===== config.mk =====
export PLATFORM = ihp-sg13g2
export DESIGN_NAME = reg_file_scoreboard
export DESIGN_NICKNAME = d
export VERILOG_FILES = /design/src/rtl/reg_file_scoreboard.sv
export SDC_FILE = /design/constraint.sdc
export NUM_CORES = 1
export LEC_CHECK = 0
export BUFFER_PORTS_ARGS = -buffer_cell sg13g2_buf_1
export CORE_AREA = 18 18 466 380
export DETAILED_ROUTE_END_ITERATION = 12
export DIE_AREA = 0 0 484 398
export HOLD_SLACK_MARGIN = 0.02
export SKIP_LAST_GASP = 1
export SLEW_MARGIN = 5
export SYNTH_ARGS = -nofsm -noshare
export SYNTH_HDL_FRONTEND = slang
export SYNTH_SLANG_ARGS = --single-unit

===== constraint.sdc =====
create_clock -name clk -period 1.3 [get_ports clk]
set_input_delay 0.195 -clock clk [delete_from_list [all_inputs] [get_ports clk]]
set_output_delay 0.195 -clock clk [all_outputs]
set_load 0.02 [all_outputs]

===== src/rtl/reg_file_scoreboard.sv =====
// reg_file_scoreboard: 15-entry architectural register file (R0-R14, address 15
// unmapped) with a per-register count of outstanding writes that drives a
// combinational operand hazard for the ID stage.
// Optional feature macro: WB_BYPASS_EN forwards the WB-stage write to the read
// ports and releases the hazard of a retiring last write in the same cycle.
module reg_file_scoreboard #(
  parameter int unsigned WIDTH        = 32,
  parameter int unsigned MAX_INFLIGHT = 3
) (
  input  logic             clk,
  input  logic             rst,
  input  logic             WB_EN_In,
  input  logic [3:0]       Dest_In,
  input  logic [WIDTH-1:0] WB_Value,
  input  logic             Issue_EN,
  input  logic [3:0]       Issue_Dest,
  input  logic             Flush,
  input  logic [3:0]       Src1,
  input  logic [3:0]       Src2,
  input  logic             Src1_Valid,
  input  logic             Src2_Valid,
  output logic [WIDTH-1:0] Reg1,
  output logic [WIDTH-1:0] Reg2,
  output logic             Hazard,
  output logic             Overflow_Err,
  output logic             Underflow_Err
);

  localparam int unsigned NREGS   = 15;
  localparam logic [3:0]  NO_REG  = 4'd15;
  localparam logic [1:0]  MAX_CNT = 2'(MAX_INFLIGHT);

  logic [WIDTH-1:0] regs     [NREGS];
  logic [1:0]       cnt      [NREGS];
  logic [1:0]       cnt_next [NREGS];
  logic [NREGS-1:0] issue_hit;
  logic [NREGS-1:0] retire_hit;
  logic [15:0]      pend;
  logic             ovf_set;
  logic             unf_set;

  // Decode issue and retire targets; address 15 never matches a stored register
  always_comb begin
    issue_hit  = '0;
    retire_hit = '0;
    for (int unsigned r = 0; r < NREGS; r++) begin
      issue_hit[r]  = Issue_EN && (Issue_Dest == 4'(r));
      retire_hit[r] = WB_EN_In && (Dest_In == 4'(r));
    end
  end

  // Next outstanding-write counts and error events; a flush discards both
  always_comb begin
    ovf_set = 1'b0;
    unf_set = 1'b0;
    for (int unsigned r = 0; r < NREGS; r++) begin
      cnt_next[r] = cnt[r];
      case ({issue_hit[r], retire_hit[r]})
        2'b10: begin
          if (cnt[r] == MAX_CNT) ovf_set = 1'b1;
          else                   cnt_next[r] = cnt[r] + 2'd1;
        end
        2'b01: begin
          if (cnt[r] == 2'd0) unf_set = 1'b1;
          else                cnt_next[r] = cnt[r] - 2'd1;
        end
        default: ;
      endcase
    end
    if (Flush) begin
      for (int unsigned r = 0; r < NREGS; r++) cnt_next[r] = '0;
      ovf_set = 1'b0;
      unf_set = 1'b0;
    end
  end

  // Register file write, counter update and sticky error flags
  always_ff @(posedge clk) begin
    if (rst) begin
      for (int unsigned r = 0; r < NREGS; r++) begin
        regs[r] <= '0;
        cnt[r]  <= '0;
      end
      Overflow_Err  <= 1'b0;
      Underflow_Err <= 1'b0;
    end else begin
      if (WB_EN_In && (Dest_In != NO_REG)) regs[Dest_In] <= WB_Value;
      cnt <= cnt_next;
      if (ovf_set) Overflow_Err  <= 1'b1;
      if (unf_set) Underflow_Err <= 1'b1;
    end
  end

  // Combinational read ports, optionally forwarding the WB-stage write
  always_comb begin
    Reg1 = '0;
    Reg2 = '0;
    if (Src1 != NO_REG) Reg1 = regs[Src1];
    if (Src2 != NO_REG) Reg2 = regs[Src2];
`ifdef WB_BYPASS_EN
    if (WB_EN_In && (Dest_In == Src1) && (Src1 != NO_REG)) Reg1 = WB_Value;
    if (WB_EN_In && (Dest_In == Src2) && (Src2 != NO_REG)) Reg2 = WB_Value;
`endif
  end

  // Pending-write status per address; entry 15 stays clear
  always_comb begin
    pend = '0;
    for (int unsigned r = 0; r < NREGS; r++) begin
`ifdef WB_BYPASS_EN
      // cnt - retire != 0 reduces to cnt != retire
      pend[r] = (cnt[r] != {1'b0, retire_hit[r]});
`else
      pend[r] = (cnt[r] != 2'd0);
`endif
    end
  end

  // Stall request for any used source operand with an outstanding write
  always_comb begin
    Hazard = (Src1_Valid && pend[Src1]) || (Src2_Valid && pend[Src2]);
  end

endmodule


===== ihp-sg13g2_excerpts/config.mk =====
# Some lines of ihp-sg13g2/config.mk
# A value set with ?= is a default, which the design's own settings replace.
export DONT_USE_CELLS += \
sg13g2_lgcp_1 \
sg13g2_sighold \
sg13g2_slgcp_1 \
sg13g2_dfrbp_2
export IO_PLACER_V ?= Metal2
export IO_PLACER_H ?= Metal3
export MIN_ROUTING_LAYER    ?= Metal2
export MAX_ROUTING_LAYER    ?= Metal5

===== ihp-sg13g2_excerpts/tech.lef =====
# Some lines of ihp-sg13g2/lef/sg13g2_tech.lef
LAYER Metal2
  TYPE ROUTING ;
  DIRECTION VERTICAL ;
  PITCH 0.48 ;
  WIDTH 0.20 ;
END Metal2
LAYER Metal3
  TYPE ROUTING ;
  DIRECTION HORIZONTAL ;
  PITCH 0.42 ;
  WIDTH 0.20 ;
END Metal3
LAYER Metal4
  TYPE ROUTING ;
  DIRECTION VERTICAL ;
  PITCH 0.48 ;
  WIDTH 0.20 ;
END Metal4
LAYER Metal5
  TYPE ROUTING ;
  DIRECTION HORIZONTAL ;
  PITCH 0.42 ;
  WIDTH 0.20 ;
END Metal5
# Some lines of ihp-sg13g2/lef/sg13g2_stdcell.lef
SITE CoreSite
  CLASS CORE ;
  SIZE 0.48 BY 3.78 ;
END CoreSite

===== ihp-sg13g2_excerpts/setRC.tcl =====
# Some lines of ihp-sg13g2/setRC.tcl
# Resistance in kohm and capacitance in pF, per um of wire. Final timing uses extracted values instead.
set_layer_rc -layer Metal2 -resistance 2.53519E-03 -capacitance 1.69121E-04
set_layer_rc -layer Metal3 -resistance 1.54329E-03 -capacitance 1.82832E-04
set_layer_rc -layer Metal4 -resistance 6.31424E-04 -capacitance 1.66454E-04
set_layer_rc -layer Metal5 -resistance 6.84051E-04 -capacitance 8.57431E-05
set_wire_rc -signal -resistance 2.07259E-03 -capacitance 1.73072E-04
set_wire_rc -clock -resistance 2.48603E-03 -capacitance 1.44812E-04

===== ihp-sg13g2_excerpts/cells.lib =====
/* An excerpt, not the whole library; the values are those that the flow read. Cells: for some kinds
   of gate, the type with the most total area after synthesis of run 1. Some cells of the worst
   setup path after synthesis of run 1 are included. Delay tables are given for some arcs of that
   path, cut to the rows and columns near its slews and loads. Of an arc's conditions, only those
   that set its delay on the path are kept. Further tables are examples, with their first few index
   points only. Everything else is left out. */
/* ihp-sg13g2/lib/sg13g2_stdcell_typ_1p20V_25C.lib */
library (sg13g2_stdcell_typ_1p20V_25C) {
  delay_model : table_lookup;
  capacitive_load_unit (1,pf);
  leakage_power_unit : "1pW";
  time_unit : "1ns";
  voltage_unit : "1V";
  nom_temperature : 25;
  nom_voltage : 1.2;
  operating_conditions (sg13g2_stdcell_typ_1p20V_25C) {
    process : 1;
    temperature : 25;
    voltage : 1.2;
  }
  lu_table_template (TIMING_DELAY_7x7ds1) {
    variable_1 : input_net_transition;
    variable_2 : total_output_net_capacitance;
  }
  power_lut_template (passive_POWER_7x1ds1) {
    variable_1 : input_transition_time;
  }
  cell (sg13g2_a22oi_1) {
    area : 10.8486;
    cell_leakage_power : 138.865;
    pin (Y) {
      direction : "output";
      function : "!((A1*A2)+(B1*B2))";
    }
    pin (A1) {
      direction : "input";
      capacitance : 0.00310361;
      rise_capacitance : 0.00308057;
      fall_capacitance : 0.00312665;
    }
    pin (A2) {
      direction : "input";
      capacitance : 0.00309569;
      rise_capacitance : 0.00314706;
      fall_capacitance : 0.00304433;
    }
    pin (B1) {
      direction : "input";
      capacitance : 0.00303787;
      rise_capacitance : 0.00317505;
      fall_capacitance : 0.0029007;
    }
    pin (B2) {
      direction : "input";
      capacitance : 0.00301539;
      rise_capacitance : 0.00307879;
      fall_capacitance : 0.002952;
    }
  }
  cell (sg13g2_buf_2) {
    area : 9.072;
    pin (X) {
      direction : "output";
      function : "A";
      timing () {
        related_pin : "A";
        timing_sense : positive_unate;
        timing_type : combinational;
        cell_rise (TIMING_DELAY_7x7ds1) {
          index_1 ("0.0186, 0.0966, 0.174");
          index_2 ("0.0468, 0.078");
          values ( \
            "0.126202, 0.169967", \
            "0.164723, 0.20844", \
            "0.190429, 0.234213" \
          );
        }
      }
    }
    pin (A) {
      direction : "input";
      capacitance : 0.00261926;
      rise_capacitance : 0.002663;
      fall_capacitance : 0.00257552;
    }
  }
  cell (sg13g2_buf_4) {
    area : 14.5152;
    pin (X) {
      direction : "output";
      function : "A";
      timing () {
        related_pin : "A";
        timing_sense : positive_unate;
        timing_type : combinational;
        cell_rise (TIMING_DELAY_7x7ds1) {
          index_1 ("0.0186, 0.0966, 0.174");
          index_2 ("0.001, 0.0936");
          values ( \
            "0.0708627, 0.146472", \
            "0.112562, 0.189354", \
            "0.142069, 0.221334" \
          );
        }
      }
    }
    pin (A) {
      direction : "input";
      capacitance : 0.00370215;
      rise_capacitance : 0.0038592;
      fall_capacitance : 0.00354511;
    }
  }
  cell (sg13g2_dfrbpq_1) {
    area : 48.9888;
    cell_leakage_power : 510.516;
    pin (Q) {
      direction : "output";
      function : "IQ";
    }
    pin (CLK) {
      direction : "input";
      capacitance : 0.00276968;
      rise_capacitance : 0.00296935;
      fall_capacitance : 0.00253673;
      internal_power () {
        rise_power (passive_POWER_7x1ds1) {
          index_1 ("0.0186, 0.0966");
          values ( \
            "0.0110468, 0.0106605" \
          );
        }
      }
    }
    pin (D) {
      direction : "input";
      capacitance : 0.00141962;
      rise_capacitance : 0.00140953;
      fall_capacitance : 0.00142972;
    }
    pin (RESET_B) {
      direction : "input";
      capacitance : 0.00508666;
      rise_capacitance : 0.00509659;
      fall_capacitance : 0.00507838;
    }
    ff (IQ,IQN) {
      clear : "RESET_B'";
      clocked_on : "CLK";
      next_state : "D";
    }
  }
  cell (sg13g2_mux4_1) {
    area : 38.1024;
    cell_leakage_power : 464.975;
    pin (X) {
      direction : "output";
      function : "(A0*(!S0*!S1))+(A1*(S0*!S1))+(A2*(!S0*S1))+(A3*(S0*S1))";
      timing () {
        related_pin : "A2";
        timing_sense : positive_unate;
        timing_type : combinational;
        cell_fall (TIMING_DELAY_7x7ds1) {
          index_1 ("0.0186, 0.0966");
          index_2 ("0.001, 0.0234, 0.039");
          values ( \
            "0.169884, 0.250933, 0.290518", \
            "0.201829, 0.282889, 0.322916" \
          );
        }
      }
      timing () {
        related_pin : "S0";
        timing_sense : negative_unate;
        timing_type : combinational;
        when : "(A2 * !A3 * S1)";
        cell_fall (TIMING_DELAY_7x7ds1) {
          index_1 ("0.0966, 0.174");
          index_2 ("0.001, 0.0234, 0.039");
          values ( \
            "0.234428, 0.315231, 0.355565", \
            "0.259685, 0.3404, 0.380296" \
          );
        }
      }
    }
    pin (A0) {
      direction : "input";
      capacitance : 0.0027824;
      rise_capacitance : 0.00282588;
      fall_capacitance : 0.00273892;
    }
    pin (A1) {
      direction : "input";
      capacitance : 0.00275974;
      rise_capacitance : 0.00280055;
      fall_capacitance : 0.00271894;
    }
    pin (A2) {
      direction : "input";
      capacitance : 0.00278105;
      rise_capacitance : 0.0028228;
      fall_capacitance : 0.0027393;
    }
    pin (A3) {
      direction : "input";
      capacitance : 0.00284281;
      rise_capacitance : 0.00288339;
      fall_capacitance : 0.00280222;
    }
    pin (S0) {
      direction : "input";
      capacitance : 0.00824878;
      rise_capacitance : 0.00983066;
      fall_capacitance : 0.0066669;
    }
    pin (S1) {
      direction : "input";
      capacitance : 0.00501805;
      rise_capacitance : 0.0050733;
      fall_capacitance : 0.0049628;
    }
  }
  cell (sg13g2_nand2_1) {
    area : 7.2576;
    cell_leakage_power : 81.2456;
    pin (Y) {
      direction : "output";
      function : "!(A*B)";
    }
    pin (A) {
      direction : "input";
      capacitance : 0.00288593;
      rise_capacitance : 0.00292764;
      fall_capacitance : 0.00284422;
    }
    pin (B) {
      direction : "input";
      capacitance : 0.00297812;
      rise_capacitance : 0.00309603;
      fall_capacitance : 0.0028602;
    }
  }
  cell (sg13g2_o21ai_1) {
    area : 9.072;
    cell_leakage_power : 126.64;
    pin (Y) {
      direction : "output";
      function : "!((A1+A2)*B1)";
    }
    pin (A1) {
      direction : "input";
      capacitance : 0.00337155;
      rise_capacitance : 0.00346418;
      fall_capacitance : 0.00327892;
    }
    pin (A2) {
      direction : "input";
      capacitance : 0.0033406;
      rise_capacitance : 0.00352754;
      fall_capacitance : 0.00315366;
    }
    pin (B1) {
      direction : "input";
      capacitance : 0.00320963;
      rise_capacitance : 0.00329962;
      fall_capacitance : 0.00311964;
    }
  }
}

* Word-level counts from Yosys, hierarchy flattened *
Memories as Yosys holds them, arrays and structs flattened.
Index checks and enable logic that the tools add are counted.

cells by class
  mux-type cells = 121
  equal/unequal tests = 106
  order comparisons = 2
  add/sub/neg operators = 30
  reduce and logical (&&, ||, !) cells = 98

operator list
  cell                                                  number
  2-to-1 mux 32 bit                                     3
  2-to-1 mux 1 bit                                      70
  equality test 2 bit (second input constant)           30
  2-to-1 mux 2 bit                                      30
  != test 2 bit (second input constant)                 30
  one-hot mux 2 bit (2 select lines)                    15
  nonzero test 2 bit                                    30
  equality test 4 bit (second input constant)           14
  AND reduction 3 bit                                   15
  logical AND 1 bit                                     33
  equality test 4 x 3 -> 1 bit (second input constant)  8
  OR reduction 32 bit                                   1
  adder 2 x 1 -> 2 bit (second input constant)          15
  equality test 2 x 1 -> 1 bit (second input constant)  15
  logical NOT 2 bit                                     15
  subtractor 2 x 1 -> 2 bit (second input constant)     15
  equality test 4 x 2 -> 1 bit (second input constant)  4
  != test 4 bit (second input constant)                 3
  < comparator 4 x 5 -> 1 bit (second input constant)   2
  binary-select mux 1 bit (select 4 bit)                2
  equality test 4 x 1 -> 1 bit (second input constant)  2
  logical NOT 4 bit                                     2
  2-to-1 mux 4 bit                                      1
  OR reduction 2 bit                                    1
  logical OR 1 bit                                      1

storage, ports and cells
  bits in writable memories = 480
  register bits = 32
  memories kept = 1
  logic and storage cells = 375

memory list
  name  depth  bits a word  rd ports  clocked after Yosys merged registers in  wr ports  line  RTL
  regs  15     32           2         0                                        15        33    logic [WIDTH-1:0] regs [NREGS];

* Longest topological paths before layout *
Gate-level depths: netlist of run 1.

  word-level depth = 33
  depth in mapped cells = 10
  depth with buffers taken out = 6

* Worst setup path after synthesis of run 1 *
Ideal clock, no wire load.

  kind = input to output
  from = input port Src2[1]
  to = output port Reg2[11]
  path slack = 37 ps
  stages on the path = 5
  arrival time = 1068 ps
  buffers on the path = 3
  cell sequence = buf_4 > buf_4 > buf_2 > mux4_1 > mux4_1

on the way
  longest elaborated chain between the ends = 2
  elaborated cells on any way between the ends = 3
  those cells by class = 1 x eq/ne; 1 x mux; 1 x memory

RTL lines
  what                                                   line  RTL
  start, declared                                        19    input logic [3:0] Src2,
  memory (15 x 32 bit) or != test 4 bit (tied branches)  n/a
  2-to-1 mux 32 bit *                                    99    if (Src2 != NO_REG) Reg2 = regs[Src2];
  end, declared                                          23    output logic [WIDTH-1:0] Reg2,

Every way passes the cells marked *; elsewhere a longest branch is shown, timed or not.

* Worst setup path after layout of run 1 *
  from = input port Src1[1]
  to = output port Reg1[0]

on the way
  longest elaborated chain between the ends = 2
  elaborated cells on any way between the ends = 3
  those cells by class = 1 x eq/ne; 1 x mux; 1 x memory

RTL lines
  what                                                   line  RTL
  start, declared                                        18    input logic [3:0] Src1,
  memory (15 x 32 bit) or != test 4 bit (tied branches)  n/a
  2-to-1 mux 32 bit *                                    98    if (Src1 != NO_REG) Reg1 = regs[Src1];
  end, declared                                          22    output logic [WIDTH-1:0] Reg1,

Marked as above.

* Cells and area after synthesis of run 1, for the excerpt's cell types *
cells by type
  cell                           number  area of all instances (um2)
  dfrbpq_1                       512     25082.3
  mux4_1                         233     8877.9
  o21ai_1                        411     3728.6
  nand2_1                        392     2845.0
  a22oi_1                        226     2451.8
  buf_4                          64      929.0
  buf_2                          95      861.8
  types not in the excerpt (32)  1165    11124.1
  total                          3098    55900.4

* Worst setup path after synthesis of run 1, arc by arc *
Ideal clock, no wire load.

start of the path
  kind = input to output
  input arrival = 0.1950 ns

arcs
  cell    timing arc  edge in and out  slew at the input (ns)  load capacitance (pF)  arc delay (ns)  output arrival (ns)
  buf_4   A -> X      rise -> rise     0.0000                  0.0252                 0.0806          0.2756
  buf_4   A -> X      rise -> rise     0.0415                  0.0441                 0.1185          0.3941
  buf_2   A -> X      rise -> rise     0.0607                  0.0646                 0.1720          0.5661
  mux4_1  S0 -> X     rise -> fall     0.1402                  0.0027                 0.2549          0.8210
  mux4_1  A2 -> X     fall -> fall     0.0388                  0.0200                 0.2469          1.0679

end of the path
  arrival time = 1.0679 ns
  data required time = 1.1050 ns
  path slack = 0.0371 ns

==> metrics, run 1 <==
worst clock skew 0.001346 ns; HPWL after DPL 106400 um; number of global-route vias before repair 26570; Metal2 wire length 67980 um; Yosys top cell by area dfrbpq_1; multi-input logic area 25710 um^2; YS warnings 2; GR peak layer Metal2; critical path class in -> out; Initial Utilization 34.80%; Synth top cells by count 512 x dfrbpq_1, 411 x o21ai_1, 392 x nand2_1, 304 x nand2b_1, 233 x mux4_1; Worst Path Required 1.11 ns; Min-Delay Path Class in -> reg; CTS Buf Count 81; Die ar. 192600 um^2; power density over cell area 536.8 nW/um^2; DR vias 25720; pins over their fanout limit 1; HP Start WB_Value[30]; RSZ-0062 raised after global routing true; worst-margin pin slew 0.3274 ns; DR WL/cell 33.14 um; Die Wd 484 um; Setup-failing EPs final 66; worst hold endpoint regs[6][30]; Final Max Tran Viols 0; htree depth 4; n_diodes 0; fin crit period 1.519 ns; total track usage 9.123%; final setup margin -0.2186 ns; WP data arrival 1.32 ns; Critical Path Source Type input port; initial antenna violation count 0; clock sink total 512; syn_area_per_cell 18.05 um^2; IO Count 122; IR drop worst, VDD 0.02437 V; dominant synthesized flop cell dfrbpq_1; Port Buf Inserts 121; Final Total Pwr 39.42 mW; Filler cells 9197; worst reg2reg setup slack -0.12 ns; fmax 0.6585 GHz; WL final 140300 um; nets@finish 4290; register area share after synthesis 44.87%; Die Y 398 um; row cnt 95; pre-CTS setup slack -0.5116 ns; Clk pin slew, worst setup/hold paths 0.02 ns; post-synth top area share 44.87%; router iterations before antenna repair 7; Cell Area, Synth 55910 um^2; gp weighted congestion 0.4819; Clock Latency Late Sink 0.33 ns; drt drc 0; synth unique cells 39; Crit. End Element output pin; worst hold slack 0.1163 ns; Yosys reg bits 512; Max-slew headroom 86.94%; Root Buffer buf_16; area grow syn2layout 31.33%; leak pwr 6037 nW; deepest clock path buffer count 3; final non-filler cell total 4233; number of routed nets with antenna violations 0; largest cells by area after synthesis dfrbpq_1 45%, mux4_1 16%, o21ai_1 6.7%; reg2reg path depth 16; Metal3 wire length 68430 um; Metal4 Use GR 0.1378%; Hold Path Cell Cnt 3; max-cap violations 0; core box area 160600 um^2; FF/Latch Area 25440 um^2; first-pass GRT wire length 204200 um; setup tns final -4.926 ns; largest net degree at the start of global routing 17; CP max FO 8; Syn Inst Count 3098; failing checks max-fanout violations, negative setup slack; final count of hold timing violations 0; gr ovfl total 0; ratio of final minimum period to clock period 116.8%; worst r2r src regs[9][16]; CTS tree done; placed insts 4007; share of post-route cells with drive strength above 1 22.42%; Metal4 wire length 3759 um; TAP cells 0; grt Metal2 use 20.06%; GR Util Metal3 16.57%; routed vias/inst 6.075; R2R Path End regs[9][16]; top-count cell post-synth dfrbpq_1; Initial DRC Count 1440; status finished, violations left
[worst max-delay path by stage]
stage | from | end | depth (start not counted)
floorplan | Src2[1] | Reg2[11] | 5
global route | cnt[12] | Hazard | 7
finish | Src1[1] | Reg1[0] | 10
CTS | cnt[18] | Hazard | 6
global placement | Src1[1] | Reg1[0] | 10
detailed placement | Src2[1] | Reg2[13] | 8
[cell type report]
class	count	area share (%)
multi-input cells	2001	35.01
flip-flops and latches	512	34.64
repair buffers	925	18.77
tie cells	512	5.061
clock buffers	81	5.004
inverters	202	1.517
[flip-flops by register name, indices dropped and copies added (netlist names)]
register	flops
regs	480
cnt	30
Overflow_Err	1
Underflow_Err	1
[cell usage in the layout, fill, tap and decap left out, drive strengths merged]
cell type / n
nand3b: 11
dfrbpq: 512
nor2: 89
o21ai: 411
nand4: 3
xor2: 5
and2: 22
mux2: 33
inv: 202
or2: 15
nor2b: 65
nand3: 11
and4: 1
nand2b: 306
or3: 4
a21oi: 112
mux4: 233
tiehi: 512
xnor2: 4
buf: 1006
a22oi: 226
nor3: 26
and3: 2
nand2: 395
or4: 1
a221oi: 11
nor4: 15
[what timing repair did]
item                                    CTS  global route
gates resized for setup                 433           143
pin swaps                                75            62
hold buffers                              0             0
endpoints found under the hold margin     0             0
endpoints found under the setup margin   65            72
setup buffers                            77            73
[metrics by stage]
| stage | area (um^2) | utilization [%] |
|---|---|---|
| final | 73430 | 45.71 |
| after global routing | 73430 | 45.71 |
| after CTS | 72240 | 44.97 |
| after detailed placement | 65610 | 40.84 |
| after global placement | 65580 | 40.82 |
| after floorplan | 59620 | - |
[kinds of logic after synthesis]
family	share of synthesized area (%)
xor gates and xnor gates	0.2337
AOI/OAI and AO/OA	13.17
muxes	16.95
and+or+nand+nor	14.57
buffers and inverters	10.19
DFF	44.87
other	0.01298
[report_power, final]
part	total [mW]	internal, mW	switching, mW
registers	21.7	21.6	0.106
logic	3.66	2.04	1.62
clock network	14.0	9.06	4.96
[worst max-delay path, cell delays in order]
cell and delay (ns):
buf_1 0.06, buf_8 0.09, buf_16 0.09, buf_8 0.08, mux4_1 0.19, and2_1 0.09, a21oi_1 0.03, o21ai_1 0.26
buf_2 0.16, buf_8 0.08
[routing by layer]
layer   vias to the layer above  part of all wire (%)
Metal5                        -                 0.086
Metal4                       12                   2.7
Metal3                      606                    49
Metal2                    11930                    48
Metal1                    13170                     -
(Power assumes the default switching activity.)
==> run 2, diff against run 1 <==
- PLACE_DENSITY: unset -> 0.56
==> run 2 against run 1 <==
The flow still finishes with violations (max-fanout violations, negative setup slack); fmax down 0.30%; first-iteration DRC count down 23%; clock power about the same; count of clock-buffer cells in the layout unchanged; sequential share of layout area up 0.39 points; worst setup slack worse by 0.0046 ns; worst hold slack better by 0.0020 ns; critical endpoint is now Hazard; highest routed layer is now Metal4.
==> metrics, run 2 (synthesized netlist as in run 1, its figures left out) <==
Final Max Tran Viols 0 (unchanged); worst reg2reg setup slack 0.20 ns (+0.32 ns); Final Total Pwr 39.39 mW (about the same); Initial Utilization 34.80% (unchanged); CP max FO 3 (-5); CTS Buf Count 81 (unchanged); final count of hold timing violations 0 (unchanged); FF/Latch Area 25450 um^2 (about the same); fmax 0.6565 GHz (-0.30%); total track usage 9.211% (+0.089 points); Initial DRC Count 1104 (-23%); RSZ-0062 raised after global routing true; largest net degree at the start of global routing 17 (unchanged); final setup margin -0.2233 ns (-0.004635 ns); Clk pin slew, worst setup/hold paths 0.03 ns (about the same); Crit. End Element output pin; Die Y 398 um (unchanged); nets@finish 4284 (-0.14%); area grow syn2layout 29.93%; most common cell after layout, fill and taps aside tiehi; multi-input logic area 25640 um^2 (-0.25%); fin crit period 1.523 ns (+0.004635 ns); max-cap violations 0 (unchanged); HP Start WB_Value[5]; WP data arrival 1.33 ns (about the same); router iterations before antenna repair 5 (-2); Max-slew headroom 88.12% (+1.2 points); Net Sw Frac 17.10% (+0.16 points); Metal4 wire length 2648 um (-30%); routed vias/inst 5.974 (-1.7%); Root Buffer buf_16; Worst Path Required 1.11 ns (about the same); Logic pwr share 9.0% (-0.3 points); share of post-route cells with drive strength above 1 21.86% (-0.56 points); reg2reg path depth 8 (-8); final core occ 45.22% (-0.49 points); number of global-route vias before repair 26250 (-1.2%); DP Area 65570 um^2 (about the same); htree depth 4 (unchanged); DR WL/cell 33.20 um (+0.17%); Metal3 wire length 69090 um (+0.96%); worst clock skew 0.008980 ns (+0.007634 ns); Filler cells 9419 (+2.4%); gp weighted congestion 0.4758 (-1.3%); worst-margin pin slew 0.2979 ns (-0.02948 ns); number of routed nets with antenna violations 0 (unchanged); drt drc 0 (unchanged); cell area after layout 72640 um^2 (-1.1%); CTS tree done; pre-CTS setup slack -0.2725 ns (+0.2392 ns); Net Switching 6.735 mW (+0.84%); critical path class reg -> out; IO Count 122 (unchanged); sequential share of power 55.2% (about the same); initial antenna violation count 1 (+1); Die Wd 484 um (unchanged); Metal2 wire length 68590 um (+0.89%); Port Buf Inserts 121 (unchanged); commonest cells after routing, fill and taps aside 512 x tiehi, 423 x buf_1, 411 x o21ai_1; worst hold slack 0.1183 ns (+0.002030 ns); TAP cells 0 (unchanged); max FFs per register 480 (unchanged); power density over cell area 542.2 nW/um^2 (+1.0%); IR drop worst, VDD 0.02374 V (-2.6%); core box area 160600 um^2 (unchanged); Die ar. 192600 um^2 (unchanged); first-pass GRT wire length 204800 um (+0.27%); gr ovfl total 0 (unchanged); Min-Delay Path Class in -> reg; pins over their fanout limit 1 (unchanged); failing checks max-fanout violations, negative setup slack; DR vias 25250 (-1.8%); Pint 32.65 mW (-0.26%); Critical Path Source Type flop; Critical Path Source cnt[18]; worst r2r src cnt[28]; clock sink total 512 (unchanged); clock power share 35.8% (+0.2 points); ratio of final minimum period to clock period 117.2% (+0.36 points); HPWL after DPL 107100 um (+0.63%); leading registers by flop count regs (480), cnt (30); WL final 140300 um (about the same); n_diodes 0 (unchanged); Biggest register regs; leak pwr 6039 nW (about the same); R2R Path End Underflow_Err; status finished, violations left; Clock Latency Late Sink 0.34 ns (about the same); Setup-failing EPs final 64 (-3.0%); CP endpoint Hazard; row cnt 95 (unchanged); deepest clock path buffer count 3 (unchanged)
==> run 2: routing by layer <==
layer,GRT usage (%),share of wire (%)
Metal4,0.1012,1.9
Metal3,16.72,49
Metal2,20.31,49
Metal5,0,0
==> run 2: worst min-delay path by stage <==
stage                                to  slack [ns]  depth (start not counted)
after global routing        regs[4][24]        0.03                          3
after detailed placement  Underflow_Err        0.29                          2
after floorplan             regs[1][17]        0.29                          2
final                        regs[6][5]        0.12                          3
after global placement     Overflow_Err        0.28                          2
after CTS                   regs[5][23]        0.02                          3
==> run 2: power by group through the flow <==
| stage | clock network (mW) | logic, mW | registers [mW] |
|---|---|---|---|
| after floorplan | 0 | 2.13 | 21.8 |
| after global placement | 0 | 3.26 | 21.9 |
| after detailed placement | 0 | 3.27 | 21.9 |
| after CTS | 14.2 | 3.47 | 21.7 |
| after global routing | 14.8 | 3.77 | 21.7 |
| final | 14.1 | 3.56 | 21.7 |
==> run 2: through the flow <==
step / setup TNS [ns] / std cells
after floorplan: 0 / 3609
after global placement: -59.15 / 4020
after detailed placement: -62.72 / 4020
after CTS: -8.088 / 4177
after global routing: -11.82 / 4227
final: -3.878 / 4227
==> run 2: timing repair <==
| item | 4_1_cts | 5_1_grt |
|---|---|---|
| setup endpoints to repair | 65 | 66 |
| hold endpoints to repair | 10 | 6 |
| pin swaps | 79 | 67 |
| gates resized for setup | 391 | 129 |
| setup buffers | 76 | 50 |
| hold buffers | 3 | 4 |
| gates cloned | 0 | 0 |
==> run 2: critical path, cell delays in order (launching register included) <==
cell and delay [ns]:
dfrbpq_1 0.18, nor2_2 0.11, o21ai_1 0.08, mux4_1 0.20, and2_1 0.08, o21ai_1 0.10, o21ai_1 0.11, buf_2 0.13
==> run 2: area by class of cell <==
cell class | instances | area share, %
Multi-Input combinational cell | 2001 | 35.30
Sequential cell | 512 | 35.03
Timing Repair Buffer | 919 | 17.98
Tie cell | 512 | 5.115
Clock buffer | 81 | 5.058
Inverter | 202 | 1.519
==> run 3, diff against run 2 <==
- SKIP_CTS_REPAIR_TIMING: unset -> 1
- TNS_END_PERCENT: unset -> 10
==> run 3 against run 2 <==
The flow still finishes with violations (max-fanout violations, negative setup slack); largest power group unchanged; first-iteration DRC count grew 1.4%; non-clock buffer count shrank 115; global-route usage shrank 0.14 points; combinational power shrank 6.7%; highest routed layer is now Metal5.
==> metrics, run 3 (synthesized netlist as in run 1, its figures left out) <==
worst-margin pin slew 0.2939 ns (-0.003955 ns); HPWL after DPL 107100 um (unchanged); CP endpoint Reg1[1]; worst clock skew 0.007634 ns (-0.001346 ns); nets@finish 4169 (-2.7%); largest net degree at the start of global routing 17 (unchanged); Biggest register regs; DP Area 65570 um^2 (unchanged); ratio of final minimum period to clock period 118.1% (+0.93 points); router iterations before antenna repair 5 (unchanged); WP data arrival 1.34 ns (about the same); fmax 0.6513 GHz (-0.79%); IO Count 122 (unchanged); CP max FO 8 (+5); CTS tree done; RSZ-0062 raised after global routing true; most common cell after layout, fill and taps aside tiehi; commonest cells after routing, fill and taps aside 512 x tiehi, 506 x dfrbpq_1, 411 x o21ai_1; routed vias/inst 6.002 (+0.48%); status finished, violations left; Root Buffer buf_16; setup tns final -8.431 ns (-4.553 ns); failing checks max-fanout violations, negative setup slack; Max-slew headroom 88.28% (+0.16 points); final count of hold timing violations 0 (unchanged); leading registers by flop count regs (480), cnt (30); Critical Path Source Type input port; Clk pin slew, worst setup/hold paths 0.02 ns (about the same); power density over cell area 562.0 nW/um^2 (+3.7%); clock sink total 512 (unchanged); Final Total Pwr 39.11 mW (-0.71%); total track usage 9.076% (-0.14 points); Metal3 wire length 68300 um (-1.2%); first-pass GRT wire length 201600 um (-1.5%); Worst Path Required 1.11 ns (about the same); fin crit period 1.535 ns (+0.01212 ns); drt drc 0 (unchanged); final setup margin -0.2354 ns (-0.01212 ns); n_diodes 0 (unchanged); Min-Delay Path Class in -> reg; row cnt 95 (unchanged); max-cap violations 0 (unchanged); Filler cells 9612 (+2.0%); Metal2 wire length 66140 um (-3.6%); worst reg2reg setup slack 0.06 ns (-0.14 ns); TAP cells 0 (unchanged); max FFs per register 480 (unchanged); cell area after layout 69590 um^2 (-4.2%); WL final 137200 um (-2.2%); Setup-failing EPs final 65 (+1.6%); Crit. End Element output pin; R2R Path End Underflow_Err; number of routed nets with antenna violations 0 (unchanged); reg2reg path depth 7 (-1); Die Y 398 um (unchanged); Die Wd 484 um (unchanged); area grow syn2layout 24.46%; initial antenna violation count 1 (unchanged); worst r2r src cnt[20]; Die ar. 192600 um^2 (unchanged); gp weighted congestion 0.4758 (unchanged); DR WL/cell 33.38 um (+0.54%); Critical Path Source Src1[2]; CTS Buf Count 81 (unchanged); critical path class in -> out; leak pwr 6149 nW (+1.8%); Metal4 wire length 2792 um (+5.4%); Port Buf Inserts 121 (unchanged); Clock Latency Late Sink 0.34 ns (about the same); Initial DRC Count 1119 (+1.4%); DR vias 24680 (-2.3%); IR drop worst, VDD 0.01974 V (-17%); deepest clock path buffer count 3 (unchanged); number of global-route vias before repair 25840 (-1.6%); Initial Utilization 34.80% (unchanged); gr ovfl total 0 (unchanged); core box area 160600 um^2 (unchanged); pins over their fanout limit 1 (unchanged); htree depth 4 (unchanged); share of post-route cells with drive strength above 1 13.23% (-8.6 points); Final Max Tran Viols 0 (unchanged)
run 3: cell count changes in the layout (fill, tap and decap cells not counted), moves of 11 or more:
cell / previous run / this run
a21oi_2: 43 / 1
nand2_1: 373 / 391
dfrbpq_1: 311 / 506
buf_8: 224 / 197
nor2b_1: 33 / 62
nor2_2: 35 / 24
a21oi_1: 69 / 111
buf_2: 152 / 120
dfrbpq_2: 201 / 6
buf_16: 132 / 110
nand2_2: 22 / 4
nor2b_2: 32 / 3
buf_1: 423 / 398
nor2_1: 54 / 65
run 3: layer usage:
layer / GRT usage (%) / part of all wire (%)
Metal5: 0 / 0.0095
Metal2: 19.96 / 48
Metal4: 0.1012 / 2.0
Metal3: 16.51 / 50
run 3: per-stage QoR:
step	instances	worst slack, ns	utilization (%)	hold slack (ns)
floorplan	3609	0.03709	-	0.2867
global placement	4020	-0.2779	40.82	0.2839
detailed placement	4020	-0.2725	40.82	0.2933
CTS	4101	-0.4165	43.10	0.009401
global route	4112	-0.3902	43.32	0.02701
finish	4112	-0.2354	43.32	0.1115
run 3: report_power, final:
part           switching, mW  internal, mW
clock network           5.03          9.06
registers              0.104          21.6
logic                   1.53          1.79
run 3: worst min path at each step:
stage,start,end,depth (start not counted)
floorplan,regs[1][17],regs[1][17],2
global placement,Overflow_Err,Overflow_Err,2
detailed placement,Underflow_Err,Underflow_Err,2
CTS,WB_Value[25],regs[4][25],3
global route,WB_Value[25],regs[6][25],3
finish,WB_Value[25],regs[4][25],3
run 3: final cells by class:
type / instances / area (um^2) / share of cell area (%)
inverters: 202 / 1101 / 1.583
clock buffers: 81 / 3674 / 5.280
flip-flops and latches: 512 / 25090 / 36.06
tie cells: 512 / 3716 / 5.340
multi-input cells: 2001 / 25190 / 36.20
repair buffers: 804 / 10810 / 15.54
run 3: critical path, stage by stage:
cell,delay [ns]
buf_1,0.07
buf_8,0.10
buf_1,0.14
buf_8,0.14
buf_1,0.10
mux4_1,0.10
nor2b_1,0.10
a21oi_1,0.04
o21ai_1,0.18
buf_1,0.17
